<file path="src/rtl/audio_pkg.sv">
// Shared encodings for the sound-effect scheduler: FSM/source codes, win states, defaults.
// Latency: n/a (declarations only).
// Backpressure: n/a.
package audio_pkg;

  // FSM state encoding; doubles as the active_src output code.
  typedef enum logic [1:0] {
    ST_MUSIC      = 2'd0,
    ST_PLAY_PUNCH = 2'd1,
    ST_PLAY_JUMP  = 2'd2,
    ST_MUTE       = 2'd3
  } sfx_state_e;

  localparam logic [1:0] SRC_MUSIC = 2'd0;
  localparam logic [1:0] SRC_PUNCH = 2'd1;
  localparam logic [1:0] SRC_JUMP  = 2'd2;
  localparam logic [1:0] SRC_MUTE  = 2'd3;

  // Game-state codes meaning a player has won the match (audio muted).
  localparam logic [1:0] WIN_P1 = 2'b01;
  localparam logic [1:0] WIN_P2 = 2'b10;

  localparam int unsigned DEFAULT_HEALTH_THRESHOLD = 154;

  function automatic logic is_win_state(input logic [1:0] s);
    return (s == WIN_P1) || (s == WIN_P2);
  endfunction

endpackage

</file>
<file path="src/rtl/sfx_scheduler_req_edge.sv">
// Button level -> one-shot request: level register, rise detect, sticky pend flag.
// Latency: rise is combinational vs. the registered level; pend visible 1 cycle after the rise.
// Backpressure: none; pend stays set until the scheduler clears or flushes it.
module sfx_req_edge
  import audio_pkg::*;
(
  input  logic clk,
  input  logic reset,
  input  logic lvl,      // raw button level
  input  logic clr,      // grant: drop the pending request
  input  logic consume,  // rise handled directly by the scheduler, do not latch it
  input  logic flush,    // mute/disable: drop everything, including a fresh rise
  output logic rise,
  output logic pend
);

  logic lvl_q, lvl_d;
  logic pend_q, pend_d;

  // Rise detect and pend update; a new rise beats a same-cycle grant clear.
  always_comb begin
    lvl_d = lvl;
    rise  = lvl & ~lvl_q;
    if (flush) begin
      pend_d = 1'b0;
    end else begin
      pend_d = (rise & ~consume) | (pend_q & ~clr);
    end
  end

  // Level and pend registers.
  always_ff @(posedge clk) begin
    if (reset) begin
      lvl_q  <= 1'b0;
      pend_q <= 1'b0;
    end else begin
      lvl_q  <= lvl_d;
      pend_q <= pend_d;
    end
  end

  assign pend = pend_q;

endmodule

</file>
<file path="src/rtl/sfx_scheduler.sv">
// Arbitrates the 1-bit audio pin between music and timed punch/jump effects.
// Latency: audio_out/sfx_active/active_src register the FSM-selected source, 1 cycle behind the FSM.
// Backpressure: none; requests are edge-captured and held as pend flags until granted.
module sfx_scheduler
  import audio_pkg::*;
#(
  parameter int unsigned HEALTH_THRESHOLD = DEFAULT_HEALTH_THRESHOLD,
  parameter int unsigned PUNCH_LEN        = 25_000_000,
  parameter int unsigned JUMP_LEN         = 15_000_000,
  parameter int unsigned CNT_W            = 25
) (
  input  logic       clk,
  input  logic       reset,
  input  logic       enable_audio,
  input  logic [1:0] state,
  input  logic [1:0] attack_1,
  input  logic [1:0] attack_2,
  input  logic       jump_1,
  input  logic       jump_2,
  input  logic [8:0] player1_health,
  input  logic [8:0] player2_health,
  input  logic       bgm_in,
  input  logic       critical_in,
  input  logic       punch_in,
  input  logic       jump_in,
  output logic       audio_out,
  output logic       sfx_active,
  output logic [1:0] active_src
);

  localparam logic [CNT_W-1:0] PUNCH_RELOAD = CNT_W'(PUNCH_LEN - 1);
  localparam logic [CNT_W-1:0] JUMP_RELOAD  = CNT_W'(JUMP_LEN - 1);
  localparam logic [8:0]       HEALTH_TH    = 9'(HEALTH_THRESHOLD);

  sfx_state_e       fsm_q, fsm_d;
  logic [CNT_W-1:0] cnt_q, cnt_d;
  logic             audio_q, audio_d;
  logic             sfx_q, sfx_d;
  logic [1:0]       src_q, src_d;

  logic punch_lvl, jump_lvl;
  logic punch_rise, jump_rise;
  logic punch_pend, jump_pend;
  logic punch_clr, jump_clr;
  logic punch_consume, jump_consume;
  logic flush;
  logic critical;

  assign punch_lvl = (|attack_1) | (|attack_2);
  assign jump_lvl  = jump_1 | jump_2;

  sfx_req_edge u_punch_req (
    .clk     (clk),
    .reset   (reset),
    .lvl     (punch_lvl),
    .clr     (punch_clr),
    .consume (punch_consume),
    .flush   (flush),
    .rise    (punch_rise),
    .pend    (punch_pend)
  );

  sfx_req_edge u_jump_req (
    .clk     (clk),
    .reset   (reset),
    .lvl     (jump_lvl),
    .clr     (jump_clr),
    .consume (jump_consume),
    .flush   (flush),
    .rise    (jump_rise),
    .pend    (jump_pend)
  );

  // Next state and duration counter: disable, then mute, then per-state playback policy.
  always_comb begin
    fsm_d         = fsm_q;
    cnt_d         = cnt_q;
    punch_clr     = 1'b0;
    jump_clr      = 1'b0;
    punch_consume = 1'b0;
    jump_consume  = 1'b0;
    flush         = 1'b0;
    if (!enable_audio) begin
      fsm_d = ST_MUSIC;
      cnt_d = '0;
      flush = 1'b1;
    end else if (is_win_state(state)) begin
      fsm_d = ST_MUTE;
      cnt_d = '0;
      flush = 1'b1;
    end else begin
      case (fsm_q)
        ST_MUSIC: begin
          if (punch_pend) begin
            fsm_d     = ST_PLAY_PUNCH;
            cnt_d     = PUNCH_RELOAD;
            punch_clr = 1'b1;
          end else if (jump_pend) begin
            fsm_d    = ST_PLAY_JUMP;
            cnt_d    = JUMP_RELOAD;
            jump_clr = 1'b1;
          end
        end
        ST_PLAY_PUNCH: begin
          // A punch rise here retriggers the running punch instead of queueing another.
          punch_consume = 1'b1;
          if (punch_rise) begin
            cnt_d = PUNCH_RELOAD;
          end else if (cnt_q == '0) begin
            fsm_d = ST_MUSIC;
          end else begin
            cnt_d = cnt_q - CNT_W'(1);
          end
        end
        ST_PLAY_JUMP: begin
          // Punch pre-empts; the interrupted jump is dropped, never resumed.
          punch_consume = 1'b1;
          jump_consume  = 1'b1;
          if (punch_rise) begin
            fsm_d = ST_PLAY_PUNCH;
            cnt_d = PUNCH_RELOAD;
          end else if (jump_rise) begin
            cnt_d = JUMP_RELOAD;
          end else if (cnt_q == '0) begin
            fsm_d = ST_MUSIC;
          end else begin
            cnt_d = cnt_q - CNT_W'(1);
          end
        end
        default: begin
          fsm_d = ST_MUSIC;
        end
      endcase
    end
  end

  // Source mux from the current state; disable forces silence immediately.
  always_comb begin
    critical = (player1_health <= HEALTH_TH) || (player2_health <= HEALTH_TH);
    audio_d  = 1'b0;
    sfx_d    = 1'b0;
    src_d    = SRC_MUTE;
    if (enable_audio) begin
      src_d = fsm_q;
      case (fsm_q)
        ST_MUSIC:      audio_d = critical ? critical_in : bgm_in;
        ST_PLAY_PUNCH: begin audio_d = punch_in; sfx_d = 1'b1; end
        ST_PLAY_JUMP:  begin audio_d = jump_in;  sfx_d = 1'b1; end
        default:       audio_d = 1'b0;
      endcase
    end
  end

  // State, counter and registered outputs.
  always_ff @(posedge clk) begin
    if (reset) begin
      fsm_q   <= ST_MUSIC;
      cnt_q   <= '0;
      audio_q <= 1'b0;
      sfx_q   <= 1'b0;
      src_q   <= SRC_MUSIC;
    end else begin
      fsm_q   <= fsm_d;
      cnt_q   <= cnt_d;
      audio_q <= audio_d;
      sfx_q   <= sfx_d;
      src_q   <= src_d;
    end
  end

  assign audio_out  = audio_q;
  assign sfx_active = sfx_q;
  assign active_src = src_q;

endmodule

</file>
<file path="config.mk">
export PLATFORM = asap7
export DESIGN_NAME = sfx_scheduler
export DESIGN_NICKNAME = d
export VERILOG_FILES = /design/src/rtl/audio_pkg.sv /design/src/rtl/sfx_scheduler_req_edge.sv /design/src/rtl/sfx_scheduler.sv
export SDC_FILE = /design/constraint.sdc
export NUM_CORES = 1
export LEC_CHECK = 0
export ABC_AREA = 1
export BUFFER_PORTS_ARGS = -buffer_cell BUFx2_ASAP7_75t_R
export CAP_MARGIN = 5
export CORE_MARGIN = 1.2
export CORE_UTILIZATION = 59
export CORNER = TC
export CTS_CLUSTER_DIAMETER = 50
export DETAILED_ROUTE_END_ITERATION = 12
export MAX_ROUTING_LAYER = M5
export PLACE_DENSITY = 0.81
export SLEW_MARGIN = 40
export SYNTH_ARGS = -nofsm -noshare
export SYNTH_HDL_FRONTEND = slang
export SYNTH_HIERARCHICAL = 1
export SYNTH_MINIMUM_KEEP_SIZE = 0
export SYNTH_SLANG_ARGS = --single-unit
</file>
<file path="constraint.sdc">
# times in ps, capacitances in fF
create_clock -name clk -period 360 [get_ports clk]
set_clock_uncertainty 15 [all_clocks]
set_input_delay 18 -clock clk [delete_from_list [all_inputs] [get_ports clk]]
set_output_delay 18 -clock clk [all_outputs]
set_load 0.5 [all_outputs]
</file>
After elaboration in Yosys (flattened, before gate mapping)
Cells that the tools add are included.
{"block": "op_classes", "n_mux": 35, "n_reduce_logical": 13, "n_eq_ne": 8, "magnitude_cmp": 2, "n_addsub": 1, "bitwise": 17}
{"op": "$mux W25", "n": 6}
{"op": "$pmux W25 S3", "n": 1}
{"op": "$logic_not A25 Y1", "n": 1}
{"op": "$sub A25 B1 Y25 const B", "n": 1}
{"op": "$le A9 B8 Y1 const B", "n": 2}
{"op": "$mux W1", "n": 18}
{"op": "$mux W2", "n": 8}
{"op": "$reduce_or A2 Y1", "n": 5}
{"op": "$not A1 Y1", "n": 7}
{"op": "$and A1 B1 Y1", "n": 6}
{"op": "$pmux W2 S3", "n": 1}
{"op": "$eq A2 B1 Y1 const B", "n": 2}
{"op": "$eq A2 B2 Y1 const B", "n": 2}
{"op": "$ne A4 B2 Y1 const B", "n": 1}
{"op": "$ne A4 B4 Y1 const B", "n": 1}
{"op": "$or A1 B1 Y1", "n": 4}
{"op": "$ne A3 B1 Y1 const B", "n": 1}
{"op": "$ne A3 B3 Y1 const B", "n": 1}
{"op": "$pmux W1 S3", "n": 1}
{"op": "$reduce_and A3 Y1", "n": 1}
{"op": "$reduce_bool A3 Y1", "n": 1}
{"op": "$reduce_or A3 Y1", "n": 1}
{"op": "$logic_not A2 Y1", "n": 1}
{"op": "$logic_or A1 B1 Y1", "n": 2}
{"op": "$reduce_and A2 Y1", "n": 1}
{"block": "totals", "output_inout_bits": 4, "input_bits": 33, "register_bits": 35}

Depth between registers and ports, before layout
Gate-level depths: netlist of run 1.
{"block": "logic_depth", "depth_word": 8, "depth_mapped": 11, "mapped_depth_nobuf": 11}

By module
The synthesis of run 1 kept the hierarchy.
{"mod": "sfx_scheduler", "area_each_um2": 34.963, "seq_area_each_um2": 9.040, "cells_each": 303, "instances": 1}
{"mod": "sfx_req_edge", "area_each_um2": 1.341, "seq_area_each_um2": 0.583, "cells_each": 11, "instances": 2}

Worst setup path before layout of run 1
Ideal clock, no wire load.
{"block": "synth_path", "kind": "register to register", "from": "reg cnt_q[8]", "to": "reg cnt_q[10]", "n_path_buf": 0, "setup_slack_ps": 52.2, "arrival_ps": 272.5, "stages_incl_launch_ff": 10, "setup_time_ps": 20.3, "cell_sequence": "DFFHQNx1 -> NAND2x1 -> NOR2x2 -> NAND2x2 -> NOR2x2 -> NAND2x2 -> NAND3x2 -> OR3x1 -> AND2x2 -> NOR2x2"}
{"block": "synth_via", "elab_chain_len": 5}
{"element": "start: declaration", "line_no": "sfx_scheduler.sv:36", "rtl": "logic [CNT_W-1:0] cnt_q, cnt_d;"}
{"element": "start signal: assignment", "line_no": "sfx_scheduler.sv:164", "rtl": "cnt_q <= cnt_d;"}
{"element": "$sub A25 B1 Y25 or $logic_not A25 Y1 (tied branches)"}
{"element": "$mux W25 (*)", "line_no": "sfx_scheduler.sv:109, sfx_scheduler.sv:124"}
{"element": "$mux W25", "line_no": "sfx_scheduler.sv:122", "rtl": "end else if (jump_rise) begin"}
{"element": "$mux W25", "line_no": "sfx_scheduler.sv:119", "rtl": "if (punch_rise) begin"}
{"element": "$pmux W25 S3 (*)", "line_no": "sfx_scheduler.sv:92", "rtl": "case (fsm_q)"}
Every way passes the cells marked *; elsewhere a longest branch is shown, timed or not.
A chain may end at the register's enable or synchronous reset.

Final worst setup path of run 1
{"block": "layout_path", "from": "reg fsm_q[0]", "to": "reg cnt_q[13]"}
{"block": "layout_via", "elab_chain_len": 3}
{"element": "start: declaration", "line_no": "sfx_scheduler.sv:35", "rtl": "sfx_state_e fsm_q, fsm_d;"}
{"element": "start signal: assignment", "line_no": "sfx_scheduler.sv:163", "rtl": "fsm_q <= fsm_d;"}
{"element": "$logic_not A2 Y1 (tied with other cells)", "line_no": "sfx_scheduler.sv:92"}
{"element": "$ne A3 B1 Y1 (no source line) or $reduce_bool A3 Y1 (tied branches)"}
{"element": "$reduce_and A2 Y1 (no source line)"}
Parallel ways exist; a longest one is shown, timed or not.

==> results.md, run 1 <==
Logic synthesis:
- After synthesis, the cell types taking the most area are DFFHQNx1_ASAP7_75t_R (27%), NAND2x1_ASAP7_75t_R (11%), AOI21x1_ASAP7_75t_R (9.9%), NOR2x1_ASAP7_75t_R (6.7%), INVx1_ASAP7_75t_R (5.5%).
- The total number of yosys warnings is 34.
- Of the post-synthesis cell area, the dominant cell type holds roughly 27%.
- The gate count of the mapped netlist is around 330.
- The total of flip-flops plus latches after synthesis is 35.
- Each instance of the synthesized netlist takes up on average 0.116 µm².
- The most area-hungry cell type in the Yosys netlist is DFFHQNx1_ASAP7_75t_R.
- For this run, the leading register cell type out of synthesis is DFFHQNx1_ASAP7_75t_R.
- Of the synthesized area, sequential elements account for 27.1%.
- The number of nets in the synthesized netlist is ~360.
- The async set-or-reset flop fraction in the synthesized netlist is 0%.
- The number of library cell types mapped by synthesis is 31.
- The cell area after synthesis is 37.6 µm².

Setup path:
- The cell repeated most along the worst path is NAND2x1_ASAP7_75t_R.
- The signal on the critical path passes through INVx1 -> NAND2x1 -> NAND2x1 -> OA211x2 -> NOR2x2 -> INVx2 -> AND2x2 -> AOI21x1.
- The cell type group with the largest total delay on the critical path is simple AND/OR/NAND/NOR gates.
- The kind of start point of the critical path is a flip-flop.
- The slowest library cell on the worst path is DFFHQNx1_ASAP7_75t_R.
- The number of buffer and inverter stages on the critical path is 2.
- The register-to-register setup slack is between 30 and 40 ps.
- The setup path with the least slack is of type flip-flop to flip-flop.
- The delay of the slowest cell on the worst path is just over 80 ps.
- STA classifies the critical path endpoint as a flip-flop.
- For the worst setup path, the data arrival time is 354 ps.
- STA puts the critical path data required time at 385 ps.
- In this run the worst path has a maximum fanout of 9.

Final layout:
- The signed area change from the synthesized netlist to the final layout is 16.0%.
- The net count of the finished layout is a little over 400.
- The repair_antennas step left the layout with diodes totalling 0.
- The finished cells cover 43.7 µm².
- Once layout is complete, the cells apart from fillers number 440.
- The proportion of layout cells with a drive suffix above 1 is between 30% and 40%.
- Once layout is complete, the utilization of the core stands at 70.3%.

Pwr:
- In this run the power density over the cells is 10100 nW/µm².
- The portion of total power attributed to the clock network is about 15%.
- Internal power comes to 245 µW.
- The switching fraction of total power is roughly 44%.
- The peak supply drop is 2610 µV.
- The net switching component of the power is 195 µW.
- Per report_power, the combinational group accounts for 54.7% of the total.
- The leakage dissipation is 0.0350 µW.
- The share of total power dissipated in sequential elements is 30.3%.

GRT:
- The number of global-route vias before repair is approximately 2600.
- The total overflow reported by the global router is 0.
- In the global route stage, overall resource usage came out at 10.6%.
- Entering global routing, the biggest net connects 11 pins.
- The first global-routing pass estimated 1.17 mm of wire.

Route:
- After detailed routing, the number of remaining DRC violations is 0.
- For this block, the initial DRC count from the detailed router was 30.
- The total vias in the final route is 2770.
- The number of vias per cell is 6.30.
- Summed over all layers, the routed wires come to 697 µm.
- After detailed routing, the average wire length per cell comes to 1.58 µm.
- The remaining antenna violation count after routing is 0.
- The number of detailed-routing iterations run before antenna repair is 4.

STA:
- After routing, the total negative slack on setup checks comes to 0 ps.
- The worst pin sits at a relative slew slack of 79.7%.
- The transition at the pin with the smallest max-transition slack is 64.9 ps.
- The minimum clock period after layout is 329 ps.
- The share of the clock period used by the worst path is 91.3%.
- The top achievable clock speed is between 3 and 4 GHz.
- The number of hold violations in the final report is 0.
- Setup repair after global routing left no endpoint under its margin.
- The number of max-slew violations in the final report is 0.
- Setup violations remaining at the end of the flow were counted as 0.
- Across all hold checks on the routed design, the worst slack comes to 1.74 ps.

Clock tree:
- The cell sitting at the root of the clock tree is a BUFx2_ASAP7_75t_R.
- The clock drives 35 sinks.
- The number of levels in the clock H-tree is 2.
- The longest clock path from root to sink contains 2 buffers.
- The post-CTS clock slew at the launch and capture registers of the worst setup and hold paths is between 30 and 40 ps.
- The clock latency at the later pin of the worst-skew pair is 53 ps.
- Once the clock tree was built, the setup fixing pass inserted 0 buffers.
- TritonCTS built the clock tree.
- The TritonCTS buffer count is 5.

Floorplanning:
- The top-level port count is 37.
- The horizontal die dimension is 10.4 µm.
- The area enclosed by the die boundary is 108 µm².
- The y dimension of the die is 10.4 µm.
- The placement row count is 29.
- The core region is 62.2 µm².
- For this configuration, the core starts out at a cell density of 60.6%.

Placement:
- The congestion estimate from routability-driven global placement came to 0.653.
- Buffers placed on the I/O ports in this run total 36.
- In this run the cell area measured after placement is 42.0 µm².
- In this run, placement finished with an instance count of 418.
- The HPWL after detailed placement is 566 µm.

Min path:
- The path category of the worst min-delay check is input port to flip-flop.

Outcome:
- The run finished with clean final reports.

Flow run:
- Across the run, the number of max-cap violations was 0.
-- path summary, 6_finish.rpt --
check	cells past startpoint	endpoint	start
worst max-delay path	8	cnt_q[13]	fsm_q[0]
worst min-delay path	4	u_punch_req/lvl_q	attack_1[0]
worst max register to register	8	cnt_q[13]	fsm_q[0]
worst min register to register	2	u_jump_req/pend	u_jump_req/lvl_q
-- cell usage in the layout, fill, tap and decap left out, types with 2 or more instances in the layout --
master	synthesis	layout
BUFx2_ASAP7_75t_R	4	56
AO21x1_ASAP7_75t_R	22	22
OR3x1_ASAP7_75t_R	2	2
AND2x2_ASAP7_75t_R	14	14
DFFHQNx1_ASAP7_75t_R	35	35
OA211x2_ASAP7_75t_R	2	2
INVx1_ASAP7_75t_R	47	47
NAND3x1_ASAP7_75t_R	5	5
AOI211x1_ASAP7_75t_R	2	2
AND3x1_ASAP7_75t_R	12	12
BUFx3_ASAP7_75t_R	1	3
NOR2x2_ASAP7_75t_R	10	10
OR4x1_ASAP7_75t_R	2	2
NOR2x1_ASAP7_75t_R	29	29
NAND2x1_ASAP7_75t_R	46	46
OAI21x1_ASAP7_75t_R	13	13
INVx2_ASAP7_75t_R	4	4
BUFx4f_ASAP7_75t_R	0	2
NAND2x2_ASAP7_75t_R	10	10
OR2x2_ASAP7_75t_R	6	6
NOR3x1_ASAP7_75t_R	2	2
XNOR2x2_ASAP7_75t_R	2	2
AOI221x1_ASAP7_75t_R	2	2
OA21x2_ASAP7_75t_R	14	14
AOI21x1_ASAP7_75t_R	32	32
-- layer usage --
layer,track usage [%],routed length [µm]
M6,-,0
M2,19.5,300
M4,2.00,49
M5,2.23,19
M7,-,0
M3,15.6,328
-- synth_stat cells, types with 10 or more instances --
cell and n:
NOR2x2_ASAP7_75t_R 10, AND3x1_ASAP7_75t_R 12, INVx1_ASAP7_75t_R 47, OA21x2_ASAP7_75t_R 14, NAND2x2_ASAP7_75t_R 10, NAND2x1_ASAP7_75t_R 46, AO21x1_ASAP7_75t_R 22, DFFHQNx1_ASAP7_75t_R 35
AOI21x1_ASAP7_75t_R 32, NOR2x1_ASAP7_75t_R 29, AND2x2_ASAP7_75t_R 14, OAI21x1_ASAP7_75t_R 13
-- through the flow --
stage / setup slack [ps] / power [µW]
2_1_floorplan: 52.2 / 347
3_3_place_gp: 37.5 / 373
3_5_place_dp: 35.4 / 374
4_1_cts: 33.7 / 439
5_1_grt: 19.1 / 456
6_report: 31.3 / 440
-- cells by family after synthesis --
family                 synth area share (%)
AND/OR/NAND/NOR                        38.0
AO/OA/AOI/OAI                          26.3
buffers and inverters                  7.32
flip-flops                             27.1
XOR/XNOR                               1.28
-- sequential cells by signal, summed over array words and instances (netlist names) --
name / cells
u_punch_req/pend: 1
fsm_q: 2
sfx_active: 1
u_punch_req/lvl_q: 1
u_jump_req/pend: 1
u_jump_req/lvl_q: 1
cnt_q: 25
active_src: 2
audio_out: 1
-- worst reg2reg max path, delay by kind of cell, from the launching register on --
family / cells / stage delay [ps]
and+or+nand+nor: 4 / 112
DFF: 1 / 81
AOI/OAI and AO/OA: 2 / 61
buffers and inverters: 2 / 46
-- what timing repair did --
action	4_1_cts	5_1_grt
hold buffers	14	0
endpoints found under the hold margin	9	0
resized for setup	0	0
-- layout make-up --
class                   instances  area, µm²
clock buffers                   8      0.671
fillers                       316       18.5
inverters                      52       2.38
multi-input cells             233       24.7
flip-flops and latches         35       10.2
well taps                      58       1.69
repair buffers                 54       4.05
-- power by group through the flow --
stage               clock (µW)  sequential [µW]  combinational [µW]
floorplan                    0              138                 209
global placement             0              138                 235
detailed placement           0              138                 236
CTS                       66.3              133                 240
global route              70.1              134                 252
finish                    66.1              133                 241
(Power assumes the default switching activity.)
==> run 2: changes to the inputs <==
Settings changed: CORE_UTILIZATION 59 to 30, PLACE_DENSITY 0.81 to 0.48, REMOVE_ABC_BUFFERS from default to 1.
==> results.md, run 2 (synthesis results as in run 1) <==
Outcome:
- The flow ran to the end, and the final reports show no timing, DRC or antenna violations.

Final layout:
- The final instance area is 45.3 µm².
- The flip-flop count of the largest register after layout is 25.
- The signed area change from the synthesized netlist to the final layout is 20.4%.
- The most common cell after layout, fill and taps aside is BUFx2_ASAP7_75t_R.
- In the layout the commonest cells are BUFx2_ASAP7_75t_R (51), INVx1_ASAP7_75t_R (47), NAND2x1_ASAP7_75t_R (46), DFFHQNx1_ASAP7_75t_R (35), AOI21x1_ASAP7_75t_R (32).
- In the final layout, the share of cells above drive strength 1 is 34.8%.
- At the end of the flow the core is filled with cells to between 30% and 40%.
- The finished layout holds 468 standard cells, fillers aside.
- The register with the most flip-flops in the final layout is cnt_q.
- The number of antenna diodes in the final layout is 0.
- The net count of the finished layout is 420.
- Fill cells in the final layout number 622.

STA:
- In the finished design, the share of the clock period the worst path needs comes to 89.8%.
- The transition at the pin with the smallest max-transition slack is 70.0 ps.
- The routed design could run at a clock period as short as between 300 and 400 ps.
- The number of endpoints failing setup at the final stage is 0.
- Measured against its own limit, the worst slew margin works out to 78.1%.
- The number of max-slew violations in the final report is 0.
- The number of hold violations in the final report was 0.
- Setup repair after global routing left no endpoint under its margin.
- The top achievable clock speed is slightly above 3 GHz.
- The tightest hold path in the finished design has a slack of roughly 3.3 ps.
- The setup TNS after final layout is 0 ps.

Route:
- The average routed wire per standard cell is approximately 1.7 µm.
- The detailed-routing wirelength on M2 is between 300 and 400 µm.
- The total vias in the final route is 2739.
- In the detailed route, the total length drawn on M4 is 27 µm.
- The total wirelength of the detailed-routed design is 783 µm.
- The M3 layer wire length in the routed design is 355 µm.
- In this run the remaining antenna-violating nets after routing total 0.
- The pre-antenna-repair detailed-routing pass consisted of 2 iterations.
- For this block, the initial DRC count from the detailed router was 39.
- Dividing the detail-routed via count by the number of cells gives 5.85.
- For this run, design rule violations remaining after detail routing come to 0.

GRT:
- The total overflow reported by the global router is 0.
- The maximum number of pins on one net before global-route repair is 12.
- The number of global-route vias before repair is 2799.
- The first global-routing pass estimated 1.30 mm of wire.
- In the global route stage, overall resource usage came out at ~7.2%.

Clock tree:
- The number of levels in the clock H-tree is 2.
- The CTS tree is built.
- The post-CTS clock slew at the launch and capture registers of the worst setup and hold paths is about 23 ps.
- The clock latency at the later pin of the worst-skew pair is 58 ps.
- The cell sitting at the root of the clock tree is a BUFx4_ASAP7_75t_R.
- Clock tree synthesis found a total of 35 sinks.
- The buffer depth of the longest clock path is 2.
- Counting the buffers created by CTS gives 5.

Floorplanning:
- In this run the count of I/O pins placed on the die edge is 37.
- The horizontal die dimension is around 14 µm.
- The starting density of the core is 31.3%.
- The placeable core area is 120 µm².
- In this run the core area contains 40 standard-cell rows.
- The y dimension of the die is 13.6 µm.
- The area enclosed by the die boundary is 185 µm².

Placement:
- Once placement completed, the tool counted placed cells totaling about 450.
- The weighted congestion reported at the end of routability-driven placement is roughly 0.62.
- The detailed placement HPWL is 636 µm.
- The placed cell area is 43.1 µm².
- In this run the tool buffered the top-level ports with 36 buffer cells.

Setup path:
- The worst setup path is captured at a flip-flop.
- The endpoint required time on the critical path is roughly 390 ps.
- Data on the critical path arrives at its endpoint at 354 ps.
- Of all nets on the critical path, the largest fanout is 9.
- In this run the register-to-register setup slack is 37 ps.
- The worst reg2reg path depth is 8.
- STA classifies the critical path startpoint as a flip-flop.
- The critical setup path kind is flip-flop to flip-flop.

Pwr:
- The analysis attributes to cell leakage a power of approximately 0.037 µW.
- The power density over cell area is 10700 nW/µm².
- The peak supply drop is 4060 µV.

Min path:
- The min-delay analysis places its worst path in the category input port to flip-flop.
- The worst hold path was traced through 5 stages.

Flow run:
- The max-cap check violation count is 0.
## run 2: changes by cell type in the layout (fill, tap and decap cells not counted), sizes merged
cell  previous run  this run
BUF             62        68
## run 2: cell type report
cell class	count	area (µm²)	share of cell area, %
Clock buffer	8	1.18	2.60
Inverter	52	2.38	5.24
Multi-Input combinational cell	233	24.7	54.4
Sequential cell	35	10.2	22.5
Tap cell	80	2.33	5.14
Timing Repair Buffer	60	4.56	10.1
## run 2: report_power, final
part	total [µW]	switching (µW)	leakage (µW)	internal [µW]
Sequential	133	7.92	0.00777	125
Clock	106	43.0	0.00159	62.8
Combinational	246	150	0.0274	95.8
## run 2: per-stage QoR
stage	total power [µW]	setup WS (ps)
floorplan	345	52.1
global route	505	21.5
global placement	383	35.1
detailed placement	381	33.8
CTS	488	35.0
finish	485	36.8
## run 2: routing by layer
layer	vias up	global-route usage, %	part of all wire [%]
M1	1167	-	-
M2	1461	13.3	47
M3	80	10.7	45
M4	31	1.29	3.4
M5	0	1.51	4.5
M6	0	-	0
M7	-	-	0
## run 2: critical path: stages, from the launching register on
cell	delay, ps
DFFHQNx1_ASAP7_75t_R	79
INVx1_ASAP7_75t_R	28
NAND2x1_ASAP7_75t_R	32
NAND2x1_ASAP7_75t_R	24
OA211x2_ASAP7_75t_R	48
NOR2x2_ASAP7_75t_R	30
INVx2_ASAP7_75t_R	19
AND2x2_ASAP7_75t_R	25
AOI21x1_ASAP7_75t_R	12
## run 2: what timing repair did
action | in CTS | in global routing
setup buffers | 0 | 0
hold buffers | 15 | 0
resized for setup | 0 | 0
hold endpoints to repair | 9 | 0
## run 2: worst paths after layout
kind / start / end
min: jump_1 / u_jump_req/lvl_q
max: fsm_q[0] / cnt_q[13]
min reg2reg: u_jump_req/lvl_q / u_jump_req/pend
max reg2reg: fsm_q[0] / cnt_q[13]
